File: src/rtl/seq_pkg.sv
// Shared types and constants for the digit step sequencer.
package seq_pkg;

   // Width of the datapath digit bus and the default legal digit range.
   localparam int                   DIGIT_W       = 3;
   localparam logic [DIGIT_W-1:0]   MIN_DIGIT_DEF = 3'd1;
   localparam logic [DIGIT_W-1:0]   MAX_DIGIT_DEF = 3'd5;

   // Step-source selection state.
   typedef enum logic [1:0] {
      MANUAL     = 2'b00,
      AUTO_RUN   = 2'b01,
      AUTO_PAUSE = 2'b10
   } seq_state_t;

   // True when a digit lies inside the inclusive range [lo, hi].
   function automatic logic digit_legal(input logic [DIGIT_W-1:0] d,
                                        input logic [DIGIT_W-1:0] lo,
                                        input logic [DIGIT_W-1:0] hi);
      return (d >= lo) && (d <= hi);
   endfunction

endpackage : seq_pkg

File: src/rtl/btn_debounce.sv
// Conditions the raw active-low step button: two-flop synchronizer,
// stable-count debouncer and a one-cycle pulse on each debounced press.
module btn_debounce #(
   parameter int DEBOUNCE_CYC = 16
) (
   input  logic clk,
   input  logic reset_n,
   input  logic raw_n,
   output logic press_pulse
);

   localparam int               CNT_W    = $clog2(DEBOUNCE_CYC + 1);
   localparam logic [CNT_W-1:0] CNT_LAST = CNT_W'(DEBOUNCE_CYC - 1);

   logic             sync1;
   logic             sync2;
   logic             level;
   logic             level_d;
   logic [CNT_W-1:0] stable_cnt;

   // Bring the asynchronous button into the clock domain; idle level is released (1).
   always_ff @(posedge clk) begin
      // NOTE: sequential state uses non-blocking assignments so every flop
      // samples pre-edge values; blocking here would collapse the two stages.
      if (!reset_n) begin
         sync1 <= 1'b1;
         sync2 <= 1'b1;
      end else begin
         sync1 <= raw_n;
         sync2 <= sync1;
      end
   end

   // Accept a new level only after it has differed for DEBOUNCE_CYC consecutive cycles.
   always_ff @(posedge clk) begin
      if (!reset_n) begin
         level      <= 1'b1;
         stable_cnt <= '0;
      end else if (sync2 != level) begin
         if (stable_cnt == CNT_LAST) begin
            level      <= sync2;
            stable_cnt <= '0;
         end else begin
            stable_cnt <= stable_cnt + 1'b1;
         end
      end else begin
         stable_cnt <= '0;
      end
   end

   // Registered falling-edge detect of the debounced level: one pulse per press.
   always_ff @(posedge clk) begin
      if (!reset_n) begin
         level_d     <= 1'b1;
         press_pulse <= 1'b0;
      end else begin
         level_d     <= level;
         press_pulse <= level_d & ~level;
      end
   end

endmodule : btn_debounce

File: src/rtl/step_sequencer_ctrl.sv
// Step sequencer controller: arbitrates manual presses and auto-step ticks,
// tracks the effective direction (with optional ping-pong reversal at the
// range ends) and issues one-cycle step commands to the digit datapath.
module step_sequencer_ctrl
   import seq_pkg::*;
#(
   parameter int                 TICK_DIV     = 50000000,
   parameter int                 DEBOUNCE_CYC = 16,
   parameter logic [DIGIT_W-1:0] MIN_DIGIT    = MIN_DIGIT_DEF,
   parameter logic [DIGIT_W-1:0] MAX_DIGIT    = MAX_DIGIT_DEF
) (
   input  logic               clk,
   input  logic               reset_n,
   input  logic               btn_step_n,
   input  logic               mode_auto,
   input  logic               dir_sw,
   input  logic               pingpong,
   input  logic               pause,
   input  logic [DIGIT_W-1:0] cur_digit,
   output logic               step,
   output logic               step_fwd,
   output logic               dir_state,
   output logic               auto_active,
   output logic               err
);

   localparam int                TICK_W    = $clog2(TICK_DIV);
   localparam logic [TICK_W-1:0] TICK_LAST = TICK_W'(TICK_DIV - 1);

   seq_state_t        state;
   seq_state_t        state_next;
   logic [TICK_W-1:0] tick_cnt;
   logic              press;
   logic              tick;
   logic              want_step;
   logic              fire;
   logic              at_end;
   logic              issued_fwd;

   btn_debounce #(
      .DEBOUNCE_CYC (DEBOUNCE_CYC)
   ) u_btn (
      .clk         (clk),
      .reset_n     (reset_n),
      .raw_n       (btn_step_n),
      .press_pulse (press)
   );

   // Next step-source state; leaving auto mode outranks pause.
   always_comb begin
      // NOTE: default first so every path assigns state_next and no latch is inferred.
      state_next = state;
      case (state)
         MANUAL: begin
            if (mode_auto) state_next = AUTO_RUN;
         end
         AUTO_RUN: begin
            if (!mode_auto)  state_next = MANUAL;
            else if (pause)  state_next = AUTO_PAUSE;
         end
         AUTO_PAUSE: begin
            if (!mode_auto)  state_next = MANUAL;
            else if (!pause) state_next = AUTO_RUN;
         end
         default: state_next = MANUAL;
      endcase
   end

   // Pick the step source for the current state and work out the issued direction.
   always_comb begin
      tick      = (state == AUTO_RUN) && (tick_cnt == TICK_LAST);
      want_step = 1'b0;
      case (state)
         MANUAL, AUTO_PAUSE: want_step = press;
         AUTO_RUN:           want_step = tick;
         default:            want_step = 1'b0;
      endcase
      fire       = want_step & ~err;
      at_end     = dir_state ? (cur_digit == MAX_DIGIT) : (cur_digit == MIN_DIGIT);
      issued_fwd = (pingpong && at_end) ? ~dir_state : dir_state;
   end

   // State register.
   always_ff @(posedge clk) begin
      if (!reset_n) state <= MANUAL;
      else          state <= state_next;
   end

   // Auto-step divider: restarts from zero around MANUAL, runs in AUTO_RUN, holds when paused.
   always_ff @(posedge clk) begin
      if (!reset_n) begin
         tick_cnt <= '0;
      end else if ((state == MANUAL) || (state_next == MANUAL)) begin
         tick_cnt <= '0;
      end else if (state == AUTO_RUN) begin
         tick_cnt <= tick ? '0 : tick_cnt + 1'b1;
      end
   end

   // Registered step command, issued direction, run indicator and sticky error.
   always_ff @(posedge clk) begin
      if (!reset_n) begin
         step        <= 1'b0;
         step_fwd    <= 1'b1;
         auto_active <= 1'b0;
         err         <= 1'b0;
      end else begin
         step        <= fire;
         if (fire) step_fwd <= issued_fwd;
         auto_active <= (state_next == AUTO_RUN);
         err         <= err | ~digit_legal(cur_digit, MIN_DIGIT, MAX_DIGIT);
      end
   end

   // Effective direction: follows the switch, or bounces at the range ends in ping-pong mode.
   always_ff @(posedge clk) begin
      if (!reset_n)       dir_state <= 1'b1;
      else if (!pingpong) dir_state <= dir_sw;
      else if (fire)      dir_state <= issued_fwd;
   end

endmodule : step_sequencer_ctrl

File: config.mk
export PLATFORM = ihp-sg13g2
export DESIGN_NAME = step_sequencer_ctrl
export DESIGN_NICKNAME = d
export VERILOG_FILES = /design/src/rtl/seq_pkg.sv /design/src/rtl/btn_debounce.sv /design/src/rtl/step_sequencer_ctrl.sv
export SDC_FILE = /design/constraint.sdc
export NUM_CORES = 1
export LEC_CHECK = 0
export ABC_AREA = 1
export BUFFER_PORTS_ARGS = -buffer_cell sg13g2_buf_2
export CAP_MARGIN = 5
export CORE_ASPECT_RATIO = 1.5
export CORE_MARGIN = 20
export CORE_UTILIZATION = 53
export CTS_CLUSTER_SIZE = 5
export DETAILED_ROUTE_END_ITERATION = 10
export PLACE_DENSITY_LB_ADDON = 0.12
export SYNTH_ARGS = -nofsm -noshare
export SYNTH_HDL_FRONTEND = slang
export SYNTH_SLANG_ARGS = --single-unit
export TNS_END_PERCENT = 1
File: constraint.sdc
create_clock -name clk -period 1 [get_ports clk]
set_input_delay 0.1 -clock clk [delete_from_list [all_inputs] [get_ports clk]]
set_output_delay 0.1 -clock clk [all_outputs]
set_load 0.02 [all_outputs]
==> results.txt, run 1 <==
The initial antenna violation count came out at 0. Signal routing reaches up to Metal4. The half-perimeter wire length after placement is 4467 um.

Traced cell by cell, the critical path runs through inv_4, nor2_2, nand3b_1, nor2_2, nand3_1, nand2_2, buf_2, nand4_1, nand2_1. The leading cell type in the layout, fill and taps excluded is sg13g2_buf_1. The overall track demand over capacity in global routing is 0.05769. In this run the worst setup path terminates at dir_state$_SDFFE_PN1P_. The register with the most flip-flops in the layout has 26 of them. The critical-path maximum fanout is 5. Compared with the post-synthesis result, the final layout area differs by 34.62%. The share of total power in combinational logic is 0.034. Of the post-synthesis cell area, the dominant cell type holds 0.5592. The height of the die is 142.1 um. For this run, the detailed router's first-pass iteration total came to 4.

The wire length after detailed routing came out at 5773 um. The number of cells on the worst reg-to-reg path is 9. The final worst clock skew is 0.005332 ns. The flow ran to the end, but the final reports show violations. The switching power is 456.1 uW. The number of filler cells placed in the layout came out at 318. The total clock sinks came out at 42. The leading area contributor after synthesis is sg13g2_dfrbpq_1. The number of warnings printed during yosys synthesis is 1. Once detail routing completed, the nets flagged for antenna violations numbered 0. The initialized floorplan defines 26 standard-cell rows. The number of buffers on the longest clock path came out at 2.

The Metal3 routed wirelength came out at 2012 um. The critical path class is register to register. The worst-case setup slack after placement is -0.1067 ns. The cell area power density is 627.9 mW/mm2. The endpoint identified for the worst register-to-register timing path is dir_state$_SDFFE_PN1P_. The routed design uses 136 um of Metal4 wire. The number of global-route vias before repair is 1790.

The slowest stage of the critical path belongs to the cell sg13g2_dfrbpq_2. Setup repair after global routing could not meet its margin everywhere. After detailed routing, the number of remaining DRC violations is 0. In the finished design, the share of the clock period the worst path needs comes to 1.110. The insertion delay of the later-clocked pin in the worst-skew pair came out at 0.23 ns. The share of the Yosys chip area taken by registers is 0.5592. Across the run, the number of max-cap violations was 0.

The final hold violation count is 0. Using the TritonRoute via totals, the vias-per-cell ratio works out to 4.591. The required time reported for the critical path endpoint came out at 1.11 ns.

The portion of total power attributed to the clock network came out at 0.239. The buffer type at the clock tree root is sg13g2_buf_4. The tap cell count is 0. The remaining global-route overflow is 0.

The total number of vias came out at 1749. The critical path's largest stage delay is 0.20 ns. For this run, the top clock speed supported by timing is 900.6 MHz. The data arrival time of the critical path came out at 1.23 ns. In this run, the number of DRC markers left after iteration 0 of detailed routing was 96. The total routed wire length on the Metal2 layer is 3624 um. The largest registers in the layout are tick_cnt (26), u_btn.stable_cnt (5). The first global-routing pass estimated 9684 um of wire. By area the synthesized netlist is led by sg13g2_dfrbpq_1 56%, sg13g2_nand2_1 8.1%, sg13g2_nor2_1 7.7%.

The floorplan step defined a die boundary enclosing 0.01535 mm2. The slack of the worst reg-to-reg path is -0.11 ns. Leaving out fill and tap cells, the most frequent cells in the layout are 64 x sg13g2_buf_1, 42 x sg13g2_tiehi, 38 x sg13g2_dfrbpq_1.

The worst reg2reg path startpoint is auto_active$_SDFF_PN0_. The fraction of layout instances using a drive strength above 1 is 0.2073. The count of cell types in the netlist came out at 25. The worst hold path begins at pause. The number of buffers added to fix hold violations after cts is 0. The number of buffer cells added on primary ports is 14.

The post-synthesis instance area came out at 0.003680 mm2. The kind of end point of the critical path is a register. The pin count of the biggest net entering global routing came out at 9. The measured slew at the worst slew-check pin came out at 0.1984 ns. The checks that failed: negative setup slack. The count of state elements after synthesis is 42.

The internal power component came out at 2654 uW. Dividing the detail-routed wire length by the instance count gives 15.15 um. The total leakage power came out at 0.1265 uW.

The antenna diode count is 0. The number of clock buffers added by TritonCTS is 9. The total core area came out at 0.006652 mm2. The total number of nets in the final design is 386.

The max-fanout violation count came out at 0. The post-synthesis area per instance came out at 15.27 um2. The last weighted congestion value of the routability-driven placer came out at 0.4899. In this design, the critical path's most frequently occurring cell is sg13g2_nor2_2.

The initial core utilization is 0.5532. The total count of max-transition violations in the final report is 0. The I/O pin count is 15. The nature of the critical path startpoint is a register. After clock tree synthesis, the clock-pin slew on the worst setup and hold paths is 0.04 ns.

The class of the tightest hold or removal check is input pin to register. On the final layout, the worst hold slack is 0.03139 ns. The TritonCTS clock tree is done. The worst-case headroom to the max-slew limit came out at 0.9209.

The switching part of the total power came out at 0.1466. In this run the worst setup path begins at auto_active$_SDFF_PN0_. The final-report setup violation count is 21.

The number of instances in the synthesized netlist came out at 241. Across all setup checks in the final design, the least slack found is -0.1104 ns. The maximum vdd drop is 10420 uV. The die outline width is 108.0 um. The final critical delay including setup and external delays is 1.110 ns.

The H-tree depth reported by CTS came out at 3. Of the total power, registers draw 0.727. Counting flops per register, the top entry is tick_cnt.
[layer usage]
layer   global-route usage  vias up
Metal3             0.07574       19
Metal5                   0        -
Metal4                   0        0
Metal2              0.1703      701
Metal1                   -     1029
[power groups by stage]
stage / Combinational (uW) / Sequential (uW) / Clock, uW
3_5_place_dp: 97.4 / 2290 / 0
2_1_floorplan: 49.9 / 2290 / 0
5_1_grt: 122 / 2260 / 824
6_report: 107 / 2260 / 743
3_3_place_gp: 96.0 / 2290 / 0
4_1_cts: 101 / 2260 / 763
[worst max-delay path: cells and delay by family (launching register included)]
family                 cells  cell delay (ns)
DFF                        1             0.20
and+or+nand+nor            7             0.69
buffers and inverters      2             0.11
[layout make-up]
class                      instances  area (um2)  area share
sequential                        42        2065      0.4169
multi-input combinational        166        1557      0.3143
timing repair buffer              84       673.1      0.1359
tie                               42       304.8     0.06154
inverter                          31       183.3     0.03700
clock buffer                      10       137.9     0.02784
clock inverter                     6       32.66    0.006593
[repair_timing]
item                       in CTS  in global routing
setup endpoints to repair      29                 30
cloned                          0                  0
setup buffers                   4                  1
pin swaps                      13                  9
resized for setup              25                 14
[cell families (layout without fill, tap and decap cells)]
| group | Yosys count | after routing | share of synthesized area |
|---|---|---|---|
| AND/OR/NAND/NOR | 150 | 150 | 0.3462 |
| other | 1 | 42 | 0.001972 |
| AO/OA/AOI/OAI | 14 | 14 | 0.03500 |
| XOR/XNOR | 2 | 2 | 0.007890 |
| buffers and inverters | 32 | 131 | 0.04980 |
| flip-flops | 42 | 42 | 0.5592 |
[how the worst min path moves through the flow]
stage,end,slack [ns],cells after the start
6_report,state[1]$_SDFF_PN0_,0.03,3
5_1_grt,u_btn.sync1$_SDFF_PN1_,0.01,2
4_1_cts,state[1]$_SDFF_PN0_,0.02,3
3_5_place_dp,u_btn.press_pulse$_SDFF_PN0_,0.26,1
3_3_place_gp,u_btn.press_pulse$_SDFF_PN0_,0.26,1
2_1_floorplan,u_btn.sync1$_SDFF_PN1_,0.17,1
[cell usage after synthesis]
library cell	n
sg13g2_and2_1	5
sg13g2_nand3_1	8
sg13g2_nor2b_1	7
sg13g2_nand2b_1	5
sg13g2_inv_2	1
sg13g2_a22oi_1	1
sg13g2_tiehi	1
sg13g2_and3_1	1
sg13g2_nor3_1	24
sg13g2_nand2_1	41
sg13g2_nor2b_2	2
sg13g2_nor2_1	39
sg13g2_o21ai_1	5
sg13g2_dfrbpq_1	42
sg13g2_inv_4	1
sg13g2_nand2b_2	1
sg13g2_inv_1	29
sg13g2_nor2_2	4
sg13g2_nand2_2	5
sg13g2_xnor2_1	2
sg13g2_nand4_1	4
sg13g2_nand3b_1	3
sg13g2_a21oi_1	8
sg13g2_nor3_2	1
sg13g2_buf_1	1
[through the flow]
stage	instances	cell area (um2)	total power (uW)	util	setup TNS [ns]
2_1_floorplan	282	3979	2344	-	-0.8035
3_3_place_gp	360	4587	2385	0.6896	-1.163
3_5_place_dp	360	4587	2386	0.6896	-1.763
4_1_cts	380	4890	3124	0.7351	-1.142
5_1_grt	381	4953	3205	0.7447	-3.838
6_report	381	4953	3110	0.7447	-1.132
(Power assumes the default switching activity.)
==> run 2, diff against run 1 <==
--- a/config.mk
+++ b/config.mk
@@ -11,6 +11,7 @@
 export CORE_ASPECT_RATIO = 1.5
 export CORE_MARGIN = 20
 export CORE_UTILIZATION = 53
+export CTS_BUF_LIST = sg13g2_buf_16
 export CTS_CLUSTER_SIZE = 5
 export DETAILED_ROUTE_END_ITERATION = 10
 export PLACE_DENSITY_LB_ADDON = 0.12
==> run 2 against run 1 <==
Against the previous run: the flow still finishes with violations (negative setup slack); sequential share of layout area shrank 2.3 points; clock-buffer cell count is 1 lower; cell area rose by 5.9%; combinational power about the same; global-route usage is essentially flat; sequential power hardly changed; register-to-register slack barely moved; clock power grew to 2.5 times the previous value; critical path type unchanged.
==> results.txt, run 2 (same netlist as run 1, synthesis figures left out) <==
The final antenna-violating net count came to 0 (unchanged). Among all stages on the critical path, the largest delay is contributed by sg13g2_dfrbpq_2. The number of buffers added to fix hold violations after cts is 0 (unchanged). The total core area was 0.006652 mm2 (unchanged). Grouping stages by cell kind, the critical path spends the most delay in simple AND/OR/NAND/NOR gates. The total count of max-transition violations in the final report came out at 0 (unchanged). The slack of the worst reg-to-reg path was -0.11 ns (about the same). The height of the die came out at 142.1 um (unchanged). The maximum vdd drop is 13560 uV (+30%).

The run finished, with violations left. The signal on the critical path passes through nand2_2, nor2_2, nand4_1, buf_4, inv_4, nand2_2, nor2_2, nand3_1, nor2b_2. STA classifies the critical path endpoint as a register. More flip-flops sit in one register than any other, and that register is tick_cnt. The max-fanout violation count came to 0 (unchanged). The last weighted congestion value of the routability-driven placer is 0.4899 (unchanged).

The data arrival time of the critical path came to 1.16 ns (-0.07 ns). The final worst clock skew came to 0.002787 ns (-0.002545 ns). The average vias per placed instance came out at 4.703 (+2.5%).

The worst register-to-register path begins at tick_cnt[0]$_SDFFE_PP0P_. The worst-case headroom to the max-slew limit is 0.9186 (-0.002236). The number of cells traversed by the worst hold path is 3 (unchanged). The number of flip-flops in the largest register is 26 (unchanged). The buffer type at the clock tree root is sg13g2_buf_16. The number of global-route vias before repair came out at 1778 (-0.67%).

The average wire per standard cell is 15.41 um (+1.7%). The number of detailed-routing iterations run before antenna repair came out at 4 (unchanged). The reported max-cap violation count is 0 (unchanged). The library cell used most frequently in the layout, excluding fill and tap cells, is sg13g2_buf_1. The pin count of the biggest net entering global routing is 9 (unchanged). The Metal4 demand-to-capacity share in global routing was 0 (unchanged). The hold path startpoint is pause. The cell area power density is 809.5 mW/mm2 (+29%). The number of buffers on the longest clock path came to 2 (unchanged). The total number of vias came out at 1792 (+2.5%). The number of DRC violations after detailed routing is 0 (unchanged). The critical path's largest stage delay is 0.19 ns (about the same).

The area growth from synthesis to layout is 42.60%. The total clock sinks was 42 (unchanged). The wire length after detailed routing came to 5872 um (+1.7%).

TritonCTS built the clock tree. The initial core utilization came out at 0.5532 (unchanged). The final critical delay including setup and external delays is 1.110 ns (-0.0008040 ns). The global-route wire length before repair is 9590 um (-0.97%). The fraction of layout instances using a drive strength above 1 was 0.2152 (+0.007874). The number of cells on the worst reg-to-reg path is 9 (unchanged).

The final critical-path setup slack came out at -0.1096 ns (+0.0008040 ns). The critical-path maximum fanout is 4 (-1). The number of filler cells placed in the layout came out at 277 (-13%). The H-tree depth reported by CTS came out at 3 (unchanged). The achievable clock frequency is 901.2 MHz (about the same). The placed cell count came out at 360 (unchanged). The final hold violation count came out at 0 (unchanged).

After global routing, the most crowded layer is Metal2. The tap cell count came out at 0 (unchanged). The total number of nets in the final design is 386 (unchanged). The required time reported for the critical path endpoint is 1.05 ns (-0.06 ns). The Metal2 routing resource usage after global routing is 0.1709 (+0.0006536). The checks that failed: negative setup slack. The total leakage power is 0.1212 uW (-4.2%).

The total clock buffers created by CTS is 9 (unchanged). The remaining global-route overflow came out at 0 (unchanged). The library cells used most frequently in the layout, excluding fill and tap cells, are 62 x sg13g2_buf_1, 42 x sg13g2_tiehi, 37 x sg13g2_dfrbpq_1.

The clock transition at the registers of the reported paths is 0.02 ns (-0.02 ns). The count of routing violations after the opening detailed-route iteration was 56 (-42%). The utilization of the core after routing was 0.7889 (+0.04419). The non-filler instance count after layout is 381 (unchanged). The overall track demand over capacity in global routing is 0.05763 (-0.00006780). The critical path in this run is classified as register to register. The measured slew at the worst slew-check pin came out at 0.2040 ns (+0.005606 ns).

The half-perimeter wire length after placement is 4467 um (unchanged). The number of buffers and inverters on the critical path was 2 (unchanged). The min-delay analysis places its worst path in the category input pin to register. The worst setup path is launched from a register. The I/O pin count came out at 15 (unchanged).

The area of the die is 0.01535 mm2 (unchanged). The path with the worst hold slack has its endpoint at state[1]$_SDFF_PN0_. Setup repair after global routing could not meet its margin everywhere. The final-report setup violation count is 22 (+4.8%). The initial antenna violation count is 0 (unchanged). The antenna diode count is 0 (unchanged). The die outline width is 108.0 um (unchanged). The floorplan row count is 26 (unchanged).

The largest registers in the layout are tick_cnt (26), u_btn.stable_cnt (5). The fraction of Metal3 tracks used by global routing came out at 0.07505 (-0.0006885). In this run the critical register-to-register path is captured at tick_cnt[12]$_SDFFE_PP0P_.

The insertion delay of the later-clocked pin in the worst-skew pair came to 0.16 ns (-0.07 ns). The post-route fraction of the period consumed by the critical path was 1.110 (about the same). The number of buffer cells added on primary ports came to 14 (unchanged).
run 2: per-stage QoR:
step | instance area, um2 | hold WS, ns | power [uW] | setup TNS, ns | setup slack (ns)
finish | 5247 | 0.1035 | 4248 | -1.088 | -0.1096
global route | 5247 | 0.1044 | 4348 | -3.682 | -0.2016
CTS | 5126 | 0.09935 | 4266 | -0.8949 | -0.08274
detailed placement | 4587 | 0.2611 | 2386 | -1.763 | -0.1067
global placement | 4587 | 0.2569 | 2385 | -1.163 | -0.09619
floorplan | 3979 | 0.1733 | 2344 | -0.8035 | -0.08621
run 2: how the worst max path moves through the flow:
stage	endpoint	startpoint	slack (ns)	depth (start not counted)
floorplan	tick_cnt[12]$_SDFFE_PP0P_	auto_active$_SDFF_PN0_	-0.09	10
global placement	dir_state$_SDFFE_PN1P_	tick_cnt[13]$_SDFFE_PP0P_	-0.1	10
detailed placement	dir_state$_SDFFE_PN1P_	tick_cnt[13]$_SDFFE_PP0P_	-0.11	10
CTS	dir_state$_SDFFE_PN1P_	auto_active$_SDFF_PN0_	-0.08	9
global route	tick_cnt[12]$_SDFFE_PP0P_	tick_cnt[0]$_SDFFE_PP0P_	-0.20	9
finish	tick_cnt[12]$_SDFFE_PP0P_	tick_cnt[0]$_SDFFE_PP0P_	-0.11	9
run 2: cell type report:
| type | instances | area (um2) | share of cell area |
|---|---|---|---|
| clock buffer | 9 | 408.2 | 0.07780 |
| clock inverter | 7 | 38.10 | 0.007261 |
| inverter | 31 | 185.1 | 0.03527 |
| multi-input combinational | 166 | 1569 | 0.2991 |
| sequential | 42 | 2067 | 0.3938 |
| tie | 42 | 304.8 | 0.05809 |
| timing repair buffer | 84 | 675.0 | 0.1286 |
run 2: where the power goes:
part / switching (uW) / total (uW) / internal, uW
clock: 541 / 1870 / 1330
combinational: 67.2 / 107 / 39.7
sequential: 5.59 / 2270 / 2270
total: 614 / 4250 / 3630
run 2: layer usage:
layer	routed length, um	vias up
Metal1	-	1032
Metal2	3648	736
Metal3	2075	24
Metal4	147	0
Metal5	0	-
run 2: worst min-delay path, delay by kind of cell:
family,cells,cell delay (ns)
buffers and inverters,2,0.10
and+or+nand+nor,1,0.03
run 2: what timing repair did:
action,4_1_cts,5_1_grt
pin swaps,13,14
resized for setup,22,21
setup buffers,1,4
hold endpoints to repair,0,0
setup endpoints to repair,28,30
==> run 3, diff against run 2 <==
--- a/config.mk
+++ b/config.mk
@@ -10,8 +10,8 @@
 export CAP_MARGIN = 5
 export CORE_ASPECT_RATIO = 1.5
 export CORE_MARGIN = 20
-export CORE_UTILIZATION = 53
-export CTS_BUF_LIST = sg13g2_buf_16
+export CORE_UTILIZATION = 54
+export CTS_BUF_LIST = sg13g2_buf_4 sg13g2_buf_8
 export CTS_CLUSTER_SIZE = 5
 export DETAILED_ROUTE_END_ITERATION = 10
 export PLACE_DENSITY_LB_ADDON = 0.12
==> run 3 against run 2 <==
Against the previous run: the flow still finishes with violations (negative setup slack); global-route usage rose by 0.30 points; critical path type unchanged; critical path depth rose by 1; clock skew rose by 0.0039 ns; combinational power rose by 4%; sequential share of layout area rose by 1.9 points; flip-flop and latch count did not move; clock-buffer cell count did not move; critical endpoint is now tick_cnt[10]$_SDFFE_PP0P_; routed wire length rose by 2.6%; die area fell by 1.2%; power fell by 27%.
==> results.txt, run 3 (same netlist as run 1, synthesis figures left out) <==
The final-report setup violation count is 23 (+4.5%). The placement-stage cell area is 0.004612 mm2 (+0.55%). The total count of max-transition violations in the final report came out at 0 (unchanged). The worst setup path is captured at a register. The internal power component is 2649 uW (-27%). The switching part of the total power came out at 0.1483 (+0.003812).

The average vias per placed instance is 4.791 (+1.9%). The area added between synthesis and finish is 35.90%. The worst reg2reg path startpoint is tick_cnt[1]$_SDFFE_PP0P_. The total number of vias is 1835 (+2.4%).

The required time reported for the critical path endpoint is 1.10 ns (+0.05 ns). The global-route wire length before repair is 9871 um (+2.9%). The slack of the worst reg-to-reg path was -0.12 ns (about the same). The initial core utilization is 0.5571 (+0.003951). The top cell family by delay on the critical path is simple AND/OR/NAND/NOR gates. The buffer type at the clock tree root is sg13g2_buf_4. The number of detailed-routing iterations run before antenna repair is 6 (+2).

The count of routing violations after the opening detailed-route iteration came to 71 (+27%). The die outline width was 107.4 um (-0.58%). The total core area is 0.006604 mm2 (-0.71%). The number of buffer cells added on primary ports came out at 14 (unchanged). The final reports fail on negative setup slack. The initial antenna violation count is 0 (unchanged). The final hold violation count is 0 (unchanged). The total number of nets in the final design came to 388 (+0.52%).

The last weighted congestion value of the routability-driven placer is 0.4867 (-0.65%). The portion of total power attributed to sequential cells is 0.727 (+0.192). The run finished, with violations left.

The total clock sinks is 42 (unchanged). The critical path's largest stage delay is 0.19 ns (about the same). The number of buffers on the longest clock path came out at 2 (unchanged).

The worst-case headroom to the max-slew limit is 0.9291 (+0.01051). The largest registers in the layout are tick_cnt (26), u_btn.stable_cnt (5). The pin count of the biggest net entering global routing is 9 (unchanged). The final critical delay including setup and external delays came out at 1.118 ns (+0.008886 ns). STA classifies the critical path startpoint as a register. The slowest stage of the critical path belongs to the cell sg13g2_dfrbpq_2. The overall track demand over capacity in global routing came out at 0.06059 (+0.002964). The area of the die is 0.01515 mm2 (-1.2%). The maximum vdd drop is 6411 uV (-53%). The final critical-path setup slack is -0.1185 ns (-0.008886 ns). The wire length after detailed routing came out at 6026 um (+2.6%). The worst slack on hold paths came out at 0.03551 ns (-0.06797 ns). The antenna diode count was 0 (unchanged). In the layout the commonest cells are 62 x sg13g2_buf_1, 42 x sg13g2_tiehi, 37 x sg13g2_dfrbpq_1. The clock transition at the registers of the reported paths was 0.05 ns (+0.03 ns).

The measured slew at the worst slew-check pin came out at 0.1777 ns (-0.02635 ns). Walking the worst path, the cells encountered are nand2_2, nor2_2, nand4_1, buf_4, inv_4, nand2_2, nor2_2, buf_2, nor2_1, nor3_1. The final non-filler cell area is 0.005000 mm2 (-4.7%). The total clock buffers created by CTS is 9 (unchanged). The number of DRC violations after detailed routing came out at 0 (unchanged).

The max-fanout violation count came out at 0 (unchanged). The class of the tightest hold or removal check is input pin to register. The floorplan row count is 26 (unchanged). The insertion delay of the later-clocked pin in the worst-skew pair came out at 0.23 ns (+0.07 ns). The half-perimeter wire length after placement came out at 4613 um (+3.3%). The share of total power in combinational logic is 0.036 (+0.011).

Setup repair after global routing could not meet its margin everywhere. The post-route fraction of the period consumed by the critical path was 1.118 (+0.008886). The number of buffers and inverters on the critical path is 3 (+1). The reported max-cap violation count came out at 0 (unchanged). The average wire per standard cell came out at 15.73 um (+2.1%). tick_cnt holds more flip-flops than any other register. The portion of total power attributed to the clock network came to 0.237 (-0.203).

The tap cell count came out at 0 (unchanged). The final worst clock skew came to 0.006671 ns (+0.003884 ns). The cell area power density came to 622.0 mW/mm2 (-23%). The critical path in this run is classified as register to register.

The remaining global-route overflow came out at 0 (unchanged). The hold path startpoint is pause. The data arrival time of the critical path is 1.21 ns (+0.05 ns).

The total leakage power is 0.1237 uW (+2.1%). The height of the die came to 141.1 um (-0.67%). The final antenna-violating net count is 0 (unchanged). The critical-path maximum fanout came out at 4 (unchanged). The fraction of layout instances using a drive strength above 1 is 0.2193 (+0.004098). Leaving out fill and tap cells, the most frequent cell in the layout is sg13g2_buf_1. The number of global-route vias before repair came out at 1830 (+2.9%). The H-tree depth reported by CTS is 3 (unchanged). The switching power is 461.1 uW (-25%).

The launch point of the critical path is tick_cnt[1]$_SDFFE_PP0P_. The number of flip-flops in the largest register came out at 26 (unchanged). The I/O pin count came out at 15 (unchanged).

The number of filler cells placed in the layout is 304 (+9.7%). TritonCTS built the clock tree. The achievable clock frequency came out at 894.1 MHz (-0.79%).
## run 3: power groups by stage
stage	sequential (uW)	clock (uW)	combinational [uW]
5_1_grt	2260	829	125
6_report	2260	738	111
2_1_floorplan	2290	0	49.9
3_5_place_dp	2290	0	101
4_1_cts	2260	762	107
3_3_place_gp	2290	0	99.1
## run 3: layer usage
metal   track usage  vias to the layer above  wire length, um
Metal4     0.002543                        0              245
Metal2       0.1675                      762             3740
Metal3      0.08195                       34             2040
Metal1            -                     1039                -
Metal5            0                        -                0
## run 3: through the flow
stage	power [uW]	setup TNS [ns]	setup WS [ns]	instances	util
4_1_cts	3128	-1.267	-0.1207	382	0.7431
3_3_place_gp	2388	-1.101	-0.08602	362	0.6984
5_1_grt	3212	-4.195	-0.2165	383	0.7571
6_report	3110	-1.704	-0.1185	383	0.7571
2_1_floorplan	2344	-0.8035	-0.08621	282	-
3_5_place_dp	2390	-1.988	-0.1213	362	0.6984
## run 3: repair_timing
action                                  CTS  global route
pin swaps                                 9             6
setup buffers                             4             1
endpoints found under the setup margin   30            30
hold buffers                              0             0
gates resized for setup                  23            20
## run 3: tightest hold or removal path, stage by stage
cell and delay (ns):
sg13g2_buf_2 0.06, sg13g2_inv_1 0.04, sg13g2_nor2_1 0.03
## run 3: final cells by class
class / instances / area [um2] / share of cell area
Sequential cell: 42 / 2067 / 0.4133
Multi-Input combinational cell: 166 / 1566 / 0.3131
Timing Repair Buffer: 86 / 707.6 / 0.1415
Tie cell: 42 / 304.8 / 0.06096
Inverter: 31 / 186.9 / 0.03737
Clock buffer: 9 / 130.6 / 0.02612
Clock inverter: 7 / 38.10 / 0.007620
## run 3: path summary, 6_finish.rpt
| kind | to | cells past startpoint |
|---|---|---|
| worst max-delay path | tick_cnt[10]$_SDFFE_PP0P_ | 10 |
| worst min-delay path | state[1]$_SDFF_PN0_ | 3 |
| worst max register to register | tick_cnt[10]$_SDFFE_PP0P_ | 10 |
| worst min register to register | u_btn.press_pulse$_SDFF_PN0_ | 1 |
